[src/rtl/tp2_pkg.sv]
// rtl/tp2_pkg.sv - shared class codes, FSM states and segment patterns for the tp2 result collector
package tp2_pkg;

    // Word class codes as produced by the classifier {out1,out2}
    localparam logic [1:0] CLS_ERR  = 2'b00;
    localparam logic [1:0] CLS_ADJ  = 2'b01;
    localparam logic [1:0] CLS_COMP = 2'b10;
    localparam logic [1:0] CLS_ADV  = 2'b11;

    typedef enum logic [2:0] {
        IDLE     = 3'd0,
        CAPTURE  = 3'd1,
        HOLD     = 3'd2,
        CLEAR    = 3'd3,
        WAIT_LOW = 3'd4
    } state_e;

    // Segment patterns {g,f,e,d,c,b,a}, active-high
    localparam logic [6:0] SEG_A     = 7'b1110111;
    localparam logic [6:0] SEG_C     = 7'b0111001;
    localparam logic [6:0] SEG_D     = 7'b1011110;
    localparam logic [6:0] SEG_E     = 7'b1111001;
    localparam logic [6:0] SEG_BLANK = 7'b0000000;

    function automatic logic [6:0] seg_decode(input logic [1:0] cls);
        logic [6:0] pat;
        case (cls)
            CLS_ADJ:  pat = SEG_A;
            CLS_COMP: pat = SEG_C;
            CLS_ADV:  pat = SEG_D;
            default:  pat = SEG_E;
        endcase
        return pat;
    endfunction

endpackage

[src/rtl/tp2_sat_counter.sv]
// rtl/tp2_sat_counter.sv - saturating up-counter with synchronous clear taking priority over increment
module tp2_sat_counter #(
    parameter int CNT_W = 4
) (
    input  logic             clock,
    input  logic             reset,
    input  logic             inc,
    input  logic             clr,
    output logic [CNT_W-1:0] count
);

    localparam logic [CNT_W-1:0] CNT_MAX = {CNT_W{1'b1}};

    // Clear beats increment; increment stops at all-ones
    always_ff @(posedge clock or negedge reset) begin
        if (!reset) begin
            count <= '0;
        end else if (clr) begin
            count <= '0;
        end else if (inc && (count != CNT_MAX)) begin
            count <= count + 1'b1;
        end
    end

endmodule

[src/rtl/tp2_result_collector.sv]
// rtl/tp2_result_collector.sv - latches classifier results, counts per class, pulses classifier clear (optional TP2_SEG_DISPLAY_EN)
module tp2_result_collector
    import tp2_pkg::*;
#(
    parameter int CNT_W       = 4,
    parameter int HOLD_CYCLES = 8
) (
    input  logic             clock,
    input  logic             reset,
    input  logic             out1,
    input  logic             out2,
    input  logic             fim,
    input  logic             clear_cnt,
    output logic [1:0]       word_class,
    output logic             class_valid,
    output logic             clr_req,
    output logic [CNT_W-1:0] cnt_err,
    output logic [CNT_W-1:0] cnt_adj,
    output logic [CNT_W-1:0] cnt_comp,
    output logic [CNT_W-1:0] cnt_adv,
    output logic [6:0]       seg
);

    localparam logic [7:0] HOLD_M1 = 8'(HOLD_CYCLES - 1);

    state_e     state_q;
    state_e     state_d;
    logic       fim_q;
    logic       fim_rise;
    logic [7:0] timer_q;
    logic [3:0] inc_vec;

    // fim_q resets high so a done flag already asserted at reset release is not mistaken for a new word
    assign fim_rise = fim & ~fim_q;

    // State register and done-flag history
    always_ff @(posedge clock or negedge reset) begin
        if (!reset) begin
            state_q <= IDLE;
            fim_q   <= 1'b1;
        end else begin
            state_q <= state_d;
            fim_q   <= fim;
        end
    end

    // Next-state and state-decoded outputs
    always_comb begin
        state_d     = state_q;
        class_valid = 1'b0;
        clr_req     = 1'b0;
        case (state_q)
            IDLE: begin
                if (fim_rise) begin
                    state_d = CAPTURE;
                end
            end
            CAPTURE: begin
                state_d = HOLD;
            end
            HOLD: begin
                class_valid = 1'b1;
                if (timer_q == 8'd0) begin
                    state_d = CLEAR;
                end
            end
            CLEAR: begin
                clr_req = 1'b1;
                state_d = WAIT_LOW;
            end
            WAIT_LOW: begin
                if (!fim) begin
                    state_d = IDLE;
                end
            end
            default: begin
                state_d = IDLE;
            end
        endcase
    end

    // Class latch and hold timer; timer is loaded so HOLD lasts exactly HOLD_CYCLES cycles
    always_ff @(posedge clock or negedge reset) begin
        if (!reset) begin
            word_class <= CLS_ERR;
            timer_q    <= 8'd0;
        end else if (state_q == CAPTURE) begin
            word_class <= {out1, out2};
            timer_q    <= HOLD_M1;
        end else if ((state_q == HOLD) && (timer_q != 8'd0)) begin
            timer_q <= timer_q - 8'd1;
        end
    end

    assign inc_vec = (state_q == CAPTURE) ? (4'b0001 << {out1, out2}) : 4'b0000;

    tp2_sat_counter #(.CNT_W(CNT_W)) u_cnt_err (
        .clock (clock), .reset (reset), .inc (inc_vec[0]), .clr (clear_cnt), .count (cnt_err)
    );
    tp2_sat_counter #(.CNT_W(CNT_W)) u_cnt_adj (
        .clock (clock), .reset (reset), .inc (inc_vec[1]), .clr (clear_cnt), .count (cnt_adj)
    );
    tp2_sat_counter #(.CNT_W(CNT_W)) u_cnt_comp (
        .clock (clock), .reset (reset), .inc (inc_vec[2]), .clr (clear_cnt), .count (cnt_comp)
    );
    tp2_sat_counter #(.CNT_W(CNT_W)) u_cnt_adv (
        .clock (clock), .reset (reset), .inc (inc_vec[3]), .clr (clear_cnt), .count (cnt_adv)
    );

`ifdef TP2_SEG_DISPLAY_EN
    logic ever_q;

    // Remembers that at least one word was captured so the display stays blank until then
    always_ff @(posedge clock or negedge reset) begin
        if (!reset) begin
            ever_q <= 1'b0;
        end else if (state_q == CAPTURE) begin
            ever_q <= 1'b1;
        end
    end

    assign seg = ever_q ? seg_decode(word_class) : SEG_BLANK;
`else
    assign seg = SEG_BLANK;
`endif

endmodule

[config.mk]
export PLATFORM = ihp-sg13g2
export DESIGN_NAME = tp2_result_collector
export DESIGN_NICKNAME = d
export VERILOG_FILES = /design/src/rtl/tp2_pkg.sv /design/src/rtl/tp2_sat_counter.sv /design/src/rtl/tp2_result_collector.sv
export SDC_FILE = /design/constraint.sdc
export NUM_CORES = 1
export LEC_CHECK = 0
export BUFFER_PORTS_ARGS = -buffer_cell sg13g2_buf_2
export CAP_MARGIN = 25
export CORE_UTILIZATION = 45
export DETAILED_ROUTE_END_ITERATION = 8
export PLACE_DENSITY = 0.68
export SLEW_MARGIN = 30
export SYNTH_ARGS = -nofsm -noshare
export SYNTH_HDL_FRONTEND = slang
export SYNTH_SLANG_ARGS = --single-unit
export TNS_END_PERCENT = 50
[constraint.sdc]
create_clock -name clock -period 1.2 [get_ports clock]
set_input_delay 0 -clock clock [delete_from_list [all_inputs] [get_ports clock]]
set_output_delay 0 -clock clock [all_outputs]
set_load 0.05 [all_outputs]
Yosys cells after proc, flatten, opt, wreduce, memory -nomap -nowiden. Cells that the tools add are included.

$add $sub $neg: 5. Multipliers: 0. Divide/modulo/power cells: 0. Order comparisons: 0. Equal/unequal tests: 11. Shift-type cells: 1. Muxes and demuxes: 17. Bitwise logic cells: 2. Reductions and logical operators: 14.

Operators with widths (count): $mux W4 (9); $add A4 B1 Y4 const B (4); $mux W8 (2); $ne A4 B4 Y1 const B (4); $pmux W3 S5 (1); $reduce_bool A2 Y1 (5); $mux W3 (3); $logic_not A8 Y1 (1); $reduce_bool A8 Y1 (1); $sub A8 B1 Y8 const B (1); $eq A3 B2 Y1 const B (2); $ne A2 B2 Y1 const B (3); $logic_and A1 B1 Y1 (5); $shl A1 B2 Y4 const A (1); $eq A3 B1 Y1 const B (1); $eq A3 B3 Y1 const B (1); $logic_not A3 Y1 (1); $reduce_and A3 Y1 (1); $mux W1 (2); $and A1 B1 Y1 (1); $not A1 Y1 (1).

Bits in registers: 30. Latch bits: 0. Memory bits (writable): 0. Memory bits (read-only): 0. Input port bits: 6. Output and inout bits: 27. Logic and storage cells: 58. Memories kept: 0.

Longest topological paths before layout. Gate-level depths: netlist of the first run.

Depth in word-level cells: 5. Gate-level depth with buffers: 5.

Hierarchy. A second synthesis of the first run with hierarchy kept.

Cells, all modules: 157. Area total of the unflattened synthesis: 2665.4 µm².

Modules (own cells, without submodules): tp2_sat_counter (instances 4, cells each 19, area each 344.7 µm²); tp2_result_collector (instances 1, cells each 81, area each 1286.4 µm²).

Least setup slack after synthesis of the first run. No wires, ideal clock.

Path type: register to register. From: register timer_q[0]. To: register timer_q[6]. Setup time: 0.125 ns. Arrival: 0.835 ns. Required time: 1.075 ns. Setup slack: 0.240 ns. Cell stages (with the launch flop): 5. Path through: dfrbpq_1 > nor4_2 > nand3_1 > or4_1 > a21oi_1.

Cells in the longest elaborated chain, start to end: 3.

Ends and longest elaborated chain: start, declared (line tp2_result_collector.sv:30) `logic [7:0] timer_q;`; start signal, assigned (line tp2_result_collector.sv:91) `timer_q <= timer_q - 8'd1;`; $sub A8 B1 Y8 or $reduce_bool A8 Y1 (tied branches) (line tp2_result_collector.sv:91, tp2_result_collector.sv:90); $mux W8 or $logic_and A1 B1 Y1 (tied branches) (line tp2_result_collector.sv:90) `end else if ((state_q == HOLD) && (timer_q != 8'd0)) begin`; $mux W8 or $reduce_bool A2 Y1 (tied branches).

Several ways; a longest one is shown, not always the timed one. The select of a mux whose other input is x is not followed. A chain may end at the register's enable or synchronous reset.

Worst setup path after layout of the first run. Ends and elaborated chain as after synthesis.

==> results of run 1 <==
synthesized netlist by cell type (all sizes together):
master / n
a21o: 1
nor3: 15
o21ai: 9
dfrbpq: 30
or3: 1
nor4: 6
or4: 2
a21oi: 16
inv: 10
and2: 2
nor2b: 3
nand3: 13
nand4: 1
buf: 11
tielo: 1
nand2b: 9
nand2: 10
and4: 7
mux2: 1
and3: 5
nor2: 7
or2: 3
sequential cells by signal (all words and copies together) (netlist names):
register	cells
u_cnt_err.count	4
u_cnt_adv.count	4
fim_q	1
u_cnt_adj.count	4
state_q	3
word_class	2
timer_q	8
u_cnt_comp.count	4
worst register-to-register path, stage delays in order (launching register included):
cell and delay [ns]:
dfrbpq_1 0.22, nor4_2 0.20, nand3_1 0.25, or4_1 0.22, a21oi_1 0.07
cell families after synthesis:
| kind of cell | after synthesis | share of synthesized area, % |
|---|---|---|
| multiplexers | 1 | 0.662 |
| AO/OA/AOI/OAI | 26 | 8.74 |
| flip-flops | 30 | 53.6 |
| other | 1 | 0.265 |
| AND/OR/NAND/NOR | 84 | 31.8 |
| buffers and inverters | 21 | 4.96 |
cell type report:
type / instances / area (µm²) / area share [%]
timing repair buffer: 37 / 334 / 10.5
clock buffer: 9 / 131 / 4.10
multi-input combinational: 111 / 1130 / 35.6
tie: 7 / 50.8 / 1.60
clock inverter: 2 / 10.9 / 0.342
inverter: 10 / 54.4 / 1.71
sequential: 30 / 1470 / 46.2
power groups by stage:
stage,clock (mW),sequential (mW),combinational [mW]
2_1_floorplan,0,1.68,0.291
3_3_place_gp,0,1.63,0.472
3_5_place_dp,0,1.64,0.485
4_1_cts,0.521,1.62,0.496
5_1_grt,0.571,1.64,0.543
6_report,0.506,1.62,0.498
how the worst max path moves through the flow:
| stage | to | from | slack (ns) | cells after the start |
|---|---|---|---|---|
| after global placement | timer_q[6]$_DFFE_PN0P_ | timer_q[0]$_DFFE_PN0P_ | 0.18 | 4 |
| after global routing | timer_q[5]$_DFFE_PN0P_ | timer_q[0]$_DFFE_PN0P_ | 0.03 | 4 |
| final | timer_q[6]$_DFFE_PN0P_ | timer_q[0]$_DFFE_PN0P_ | 0.11 | 4 |
| after CTS | timer_q[6]$_DFFE_PN0P_ | timer_q[0]$_DFFE_PN0P_ | 0.12 | 4 |
| after detailed placement | timer_q[6]$_DFFE_PN0P_ | timer_q[0]$_DFFE_PN0P_ | 0.13 | 4 |
| after floorplan | timer_q[6]$_DFFE_PN0P_ | timer_q[0]$_DFFE_PN0P_ | 0.24 | 4 |
per-layer routing:
layer / track usage, % / wire length [µm]
Metal2: 16.2 / 2860
Metal3: 7.54 / 1870
Metal4: 0.151 / 162
Metal5: 0 / 0
metrics by stage:
step	hold slack (ns)	power, mW
6_report	0.00903	2.63
5_1_grt	0.0101	2.75
4_1_cts	0.000102	2.64
3_5_place_dp	0.133	2.13
3_3_place_gp	0.128	2.11
2_1_floorplan	0.0598	1.97
what timing repair did:
action / CTS / global route
setup endpoints to repair: 0 / 1
hold endpoints to repair: 2 / 0
resized for setup: 0 / 1
hold buffers: 2 / 0
==> flow_metrics.py, run 1 <==
metrics = {
    "run_status": {
        "outcome": "completed",
    },
    "critical_path": {
        "r2r_cells": 4,
        "cpPeakStageDelay_ns": 0.25,
        "crit_required_ns": 1.29,
        "cp-end-kind": "flip-flop",
        "crit_family": "simple AND/OR/NAND/NOR gates",
        "worstReg2RegStart": "timer_q[0]$_DFFE_PN0P_",
        "crit_type": "flip-flop to flip-flop",
        "cp_slowest_cell": "nand3_1",
        "reg2reg_slack_ns": 0.11,
        "path_buf_inv": 0,
        "start_kind": "flip-flop",
        "cp_max_fo": 7,
        "arrival_ns": 1.18,
        "cp_cell_sequence": "nor4_2 -> nand3_1 -> or4_1 -> a21oi_1",
        "r2r-end": "timer_q[6]$_DFFE_PN0P_",
    },
    "detailed_routing": {
        "via_per_inst": 6.18,
        "ant_nets": 0,
        "wl_mm": 4.89,
        "drc": 0,
        "wl_per_cell_um": 23.7,
        "drt_iter0_drc": 89,
        "drtPass1Iterations": 5,
        "dr_total_vias": 1273,
    },
    "timing": {
        "drv_fanout": 0,
        "fmax_mhz": 915,
        "max-slew-margin-rel_pct": 83.3,
        "setup_viol": 0,
        "setup_slack_ns": 0.108,
        "max_slew.worst_pin.slew_ns": 0.418,
        "fin_crit_sh_pct": 91.0,
        "maxSlewViolCount": 0,
        "setup_tns_ns": 0,
        "period_minus_slack_ns": 1.09,
        "fin_worst_skew_ns": 0.00339,
        "final-hold-violation-count": 0,
        "grt_setup_unrepaired": "false",
    },
    "placement": {
        "place_congestion": 0.453,
        "post_dp_cell_area_um2": 3000,
        "hpwl_mm": 3.84,
        "dp_cells": 193,
        "place_ws_ns": 0.126,
        "placement.io_buffers": 25,
    },
    "min_path": {
        "hold_path_end": "u_cnt_adv.count[3]$_DFFE_PN0P_",
        "hold_start": "clear_cnt",
        "min_path_type": "input pin to flip-flop",
        "holdPathStages": 3,
    },
    "die": {
        "die_y_um": 113,
        "ios": 33,
        "n_tap_cell": 0,
        "core_um2": 5880,
        "start_util_pct": 46.6,
        "dieWidth_um": 113,
        "die-area_um2": 12800,
        "rows": 20,
    },
    "power_and_ir_drop": {
        "p_per_area_nw_per_um2": 826,
        "power_frac_clock_pct": 19.2,
        "p_sw_uw": 659,
        "swShare_pct": 25.1,
        "pwr-share-comb_pct": 19.0,
        "p_int_mw": 1.97,
        "pwr-share-seq_pct": 61.8,
        "ir_drop_uv": 4260,
        "leakage_nw": 181,
    },
    "logic_synthesis": {
        "avgSynthCellArea_um2": 16.8,
        "synth_largest_area_cell": "dfrbpq_1",
        "synth_top_area_share_pct": 53.6,
        "yosysSeqAreaShare_pct": 53.6,
        "synthTopCellsByArea": "dfrbpq_1 54%, a21oi_1 5.3%, nor3_1 4.6%",
        "ys_seq_elements": 30,
        "ys_warn_count": 1,
        "ys_types": 26,
        "netlist_area_um2": 2740,
        "syn_inst": 163,
    },
    "layout": {
        "drive_above_1_share_pct": 20.4,
        "fillCellCount": 338,
        "area_delta_synth_final_pct": 16.1,
        "final_cell_mix": "30 x dfrbpq_1, 26 x buf_2, 16 x a21oi_1",
        "final_common_cell": "dfrbpq_1",
        "fin_area_um2": 3180,
        "fin_util_pct": 54.1,
        "nNetsFinal": 212,
        "antenna_cells": 0,
        "fin_cells": 206,
    },
    "cts": {
        "cts_made_buffers": 9,
        "path_clk_slew_ns": 0.04,
        "clkLatencyLatePin_ns": 0.21,
        "cts_tree": "built",
        "cts_setup_buffers": 0,
        "clock-sinks": 30,
        "cts.root.buffer_cell": "buf_4",
        "clk_path_buf_depth": 2,
        "htree_levels": 3,
    },
    "global_route": {
        "grt_pass1_vias": 1239,
        "grt_max_degree": 9,
        "grt_pass1_wl_mm": 7.79,
        "antenna_found_initial": 0,
        "gr-total-overflow": 0,
        "track_usage_pct": 5.71,
    },
    "job": {
        "drv_cap": 0,
    },
}
Note: power is estimated with default switching activity, not from simulation.
==> inputs of run 2 (changes only) <==
Settings changed: CORE_MARGIN set to 20, PLACE_DENSITY 0.68 to 0.71.
Clock period 1.2 ns to 1 ns, I/O delays scaled along.
==> run 2 against run 1 <==
  * Global-route usage down 0.37 points
  * Sequential cell count stayed put
  * Non-clock buffer count increased by 17
==> flow_metrics.py, run 2 (synthesis results as in run 1) <==
metrics = {
    "cts": {
        "clock-sinks": 30,
        "cts_tree": "built",
        "cts.root.buffer_cell": "buf_4",
        "htree_levels": 3,
        "path_clk_slew_ns": 0.04,
        "clkLatencyLatePin_ns": 0.22,
        "clk_path_buf_depth": 2,
        "cts_made_buffers": 9,
    },
    "power_and_ir_drop": {
        "power_frac_clock_pct": 18.7,
        "swShare_pct": 25.3,
        "pwr-share-seq_pct": 58.3,
        "p_int_mw": 2.47,
        "leakage_nw": 156,
        "p_per_area_nw_per_um2": 984,
        "ir_drop_uv": 6810,
        "p_sw_uw": 836,
        "pwr-share-comb_pct": 23.1,
    },
    "die": {
        "start_util_pct": 49.1,
        "rows": 19,
        "n_tap_cell": 0,
        "ios": 33,
        "die_y_um": 118,
        "core_um2": 5580,
        "die-area_um2": 13900,
        "dieWidth_um": 118,
    },
    "detailed_routing": {
        "wl_per_cell_um": 23.7,
        "wl_metal4_um": 178,
        "wl_metal3_mm": 2.18,
        "drc": 0,
        "drt_iter0_drc": 78,
        "ant_nets": 0,
        "via_per_inst": 6.00,
        "top_layer": "Metal4",
        "wl_metal2_mm": 2.92,
        "drtPass1Iterations": 4,
        "wl_mm": 5.28,
        "dr_total_vias": 1339,
    },
    "placement": {
        "place_congestion": 0.520,
        "placement.io_buffers": 25,
        "hpwl_mm": 3.98,
        "place_ws_ns": 0.0161,
    },
    "critical_path": {
        "arrival_ns": 1.06,
        "crit_required_ns": 1.10,
        "start_kind": "flip-flop",
        "crit_type": "flip-flop to flip-flop",
        "cp-end-kind": "flip-flop",
        "worstReg2RegStart": "state_q[2]$_DFFE_PN0P_",
        "cp_max_fo": 7,
        "cp-startpoint": "state_q[2]$_DFFE_PN0P_",
    },
    "timing": {
        "fin_worst_skew_ns": 0.00564,
        "drv_fanout": 0,
        "setup_tns_ns": 0,
        "setup_slack_ns": 0.0486,
        "grt_setup_unrepaired": "true",
        "max_slew.worst_pin.slew_ns": 0.248,
        "final-hold-violation-count": 0,
        "max-slew-margin-rel_pct": 90.1,
        "setup_viol": 0,
        "fmax_mhz": 1050,
        "fin_crit_sh_pct": 95.1,
        "maxSlewViolCount": 0,
        "period_minus_slack_ns": 0.951,
    },
    "run_status": {
        "outcome": "completed",
    },
    "layout": {
        "area_delta_synth_final_pct": 22.6,
        "final_common_cell": "buf_2",
        "final_cell_mix": "30 x buf_2, 28 x dfrbpq_1, 20 x buf_1",
        "drive_above_1_share_pct": 24.2,
        "largest_reg_flops": 8,
        "antenna_cells": 0,
        "top_register": "timer_q",
        "nNetsFinal": 229,
    },
    "min_path": {
        "min_path_type": "input pin to async pin",
    },
    "global_route": {
        "grt_pass1_vias": 1273,
        "gr-total-overflow": 0,
        "grt_pass1_wl_mm": 8.05,
        "grt_max_degree": 9,
        "track_usage_pct": 5.34,
        "antenna_found_initial": 0,
    },
    "job": {
        "drv_cap": 0,
    },
}
==> run 2: cell types whose count changed in the layout (fill, tap and decap cells not counted), moves of 2 or more <==
cell      change
a21oi_1       -2
dfrbpq_1      -2
a21oi_2       +2
buf_2         +4
buf_1        +11
dfrbpq_2      +2
==> run 2: stage by stage <==
step	instance area (µm²)	power (mW)	instances	util [%]	hold WS [ns]
2_1_floorplan	2790	2.37	169	-	0.0598
3_3_place_gp	3090	2.59	204	55.3	0.142
3_5_place_dp	3090	2.61	204	55.3	0.141
4_1_cts	3270	3.26	217	58.6	0.0192
5_1_grt	3360	3.45	223	60.2	0.0193
6_report	3360	3.31	223	60.2	0.0259
==> run 2: layout make-up <==
type                    instances  area, µm²
clock buffers                   9        131
clock inverters                 2       10.9
fillers                       298       2220
inverters                      10       54.4
multi-input cells             111       1150
flip-flops and latches         30       1470
tie cells                       7       50.8
repair buffers                 54        488
==> run 2: power by group through the flow <==
stage                     Sequential [mW]  Clock (mW)  Combinational (mW)
after floorplan                      2.02           0               0.349
after global placement               1.93           0               0.660
after detailed placement             1.94           0               0.674
after CTS                            1.92       0.629               0.706
after global routing                 1.94       0.675               0.835
final                                1.93       0.618               0.763
==> run 2: worst paths after layout <==
check | slack, ns | cells past startpoint | endpoint
max in group asynchronous | 0.71 | 2 | word_class[1]$_DFFE_PN0P_
worst min register to register | 0.30 | 2 | word_class[1]$_DFFE_PN0P_
worst max-delay path | 0.05 | 4 | u_cnt_adj.count[2]$_DFFE_PN0P_
min in group clock | 0.03 | 3 | u_cnt_comp.count[0]$_DFFE_PN0P_
worst min-delay path | 0.03 | 1 | timer_q[0]$_DFFE_PN0P_
worst max register to register | 0.05 | 4 | u_cnt_adj.count[2]$_DFFE_PN0P_
==> run 2: worst max-delay path: stages (launching register included) <==
cell      delay [ns]
dfrbpq_1        0.18
nand2b_2        0.17
nor4_2          0.23
and4_1          0.21
nor3_1          0.04
==> run 2: per-layer routing <==
| layer | vias up | track usage (%) |
|---|---|---|
| Metal4 | 0 | 0 |
| Metal1 | 710 | - |
| Metal5 | - | 0 |
| Metal3 | 37 | 7.88 |
| Metal2 | 592 | 14.3 |
==> run 2: timing repair <==
item                                    in CTS  in global routing
hold buffers                                 2                  0
cloned                                       0                  0
endpoints found under the setup margin       1                 18
pin swaps                                    0                  6
hold endpoints to repair                     3                  0
setup buffers                                0                  6
resized for setup                            3                 10
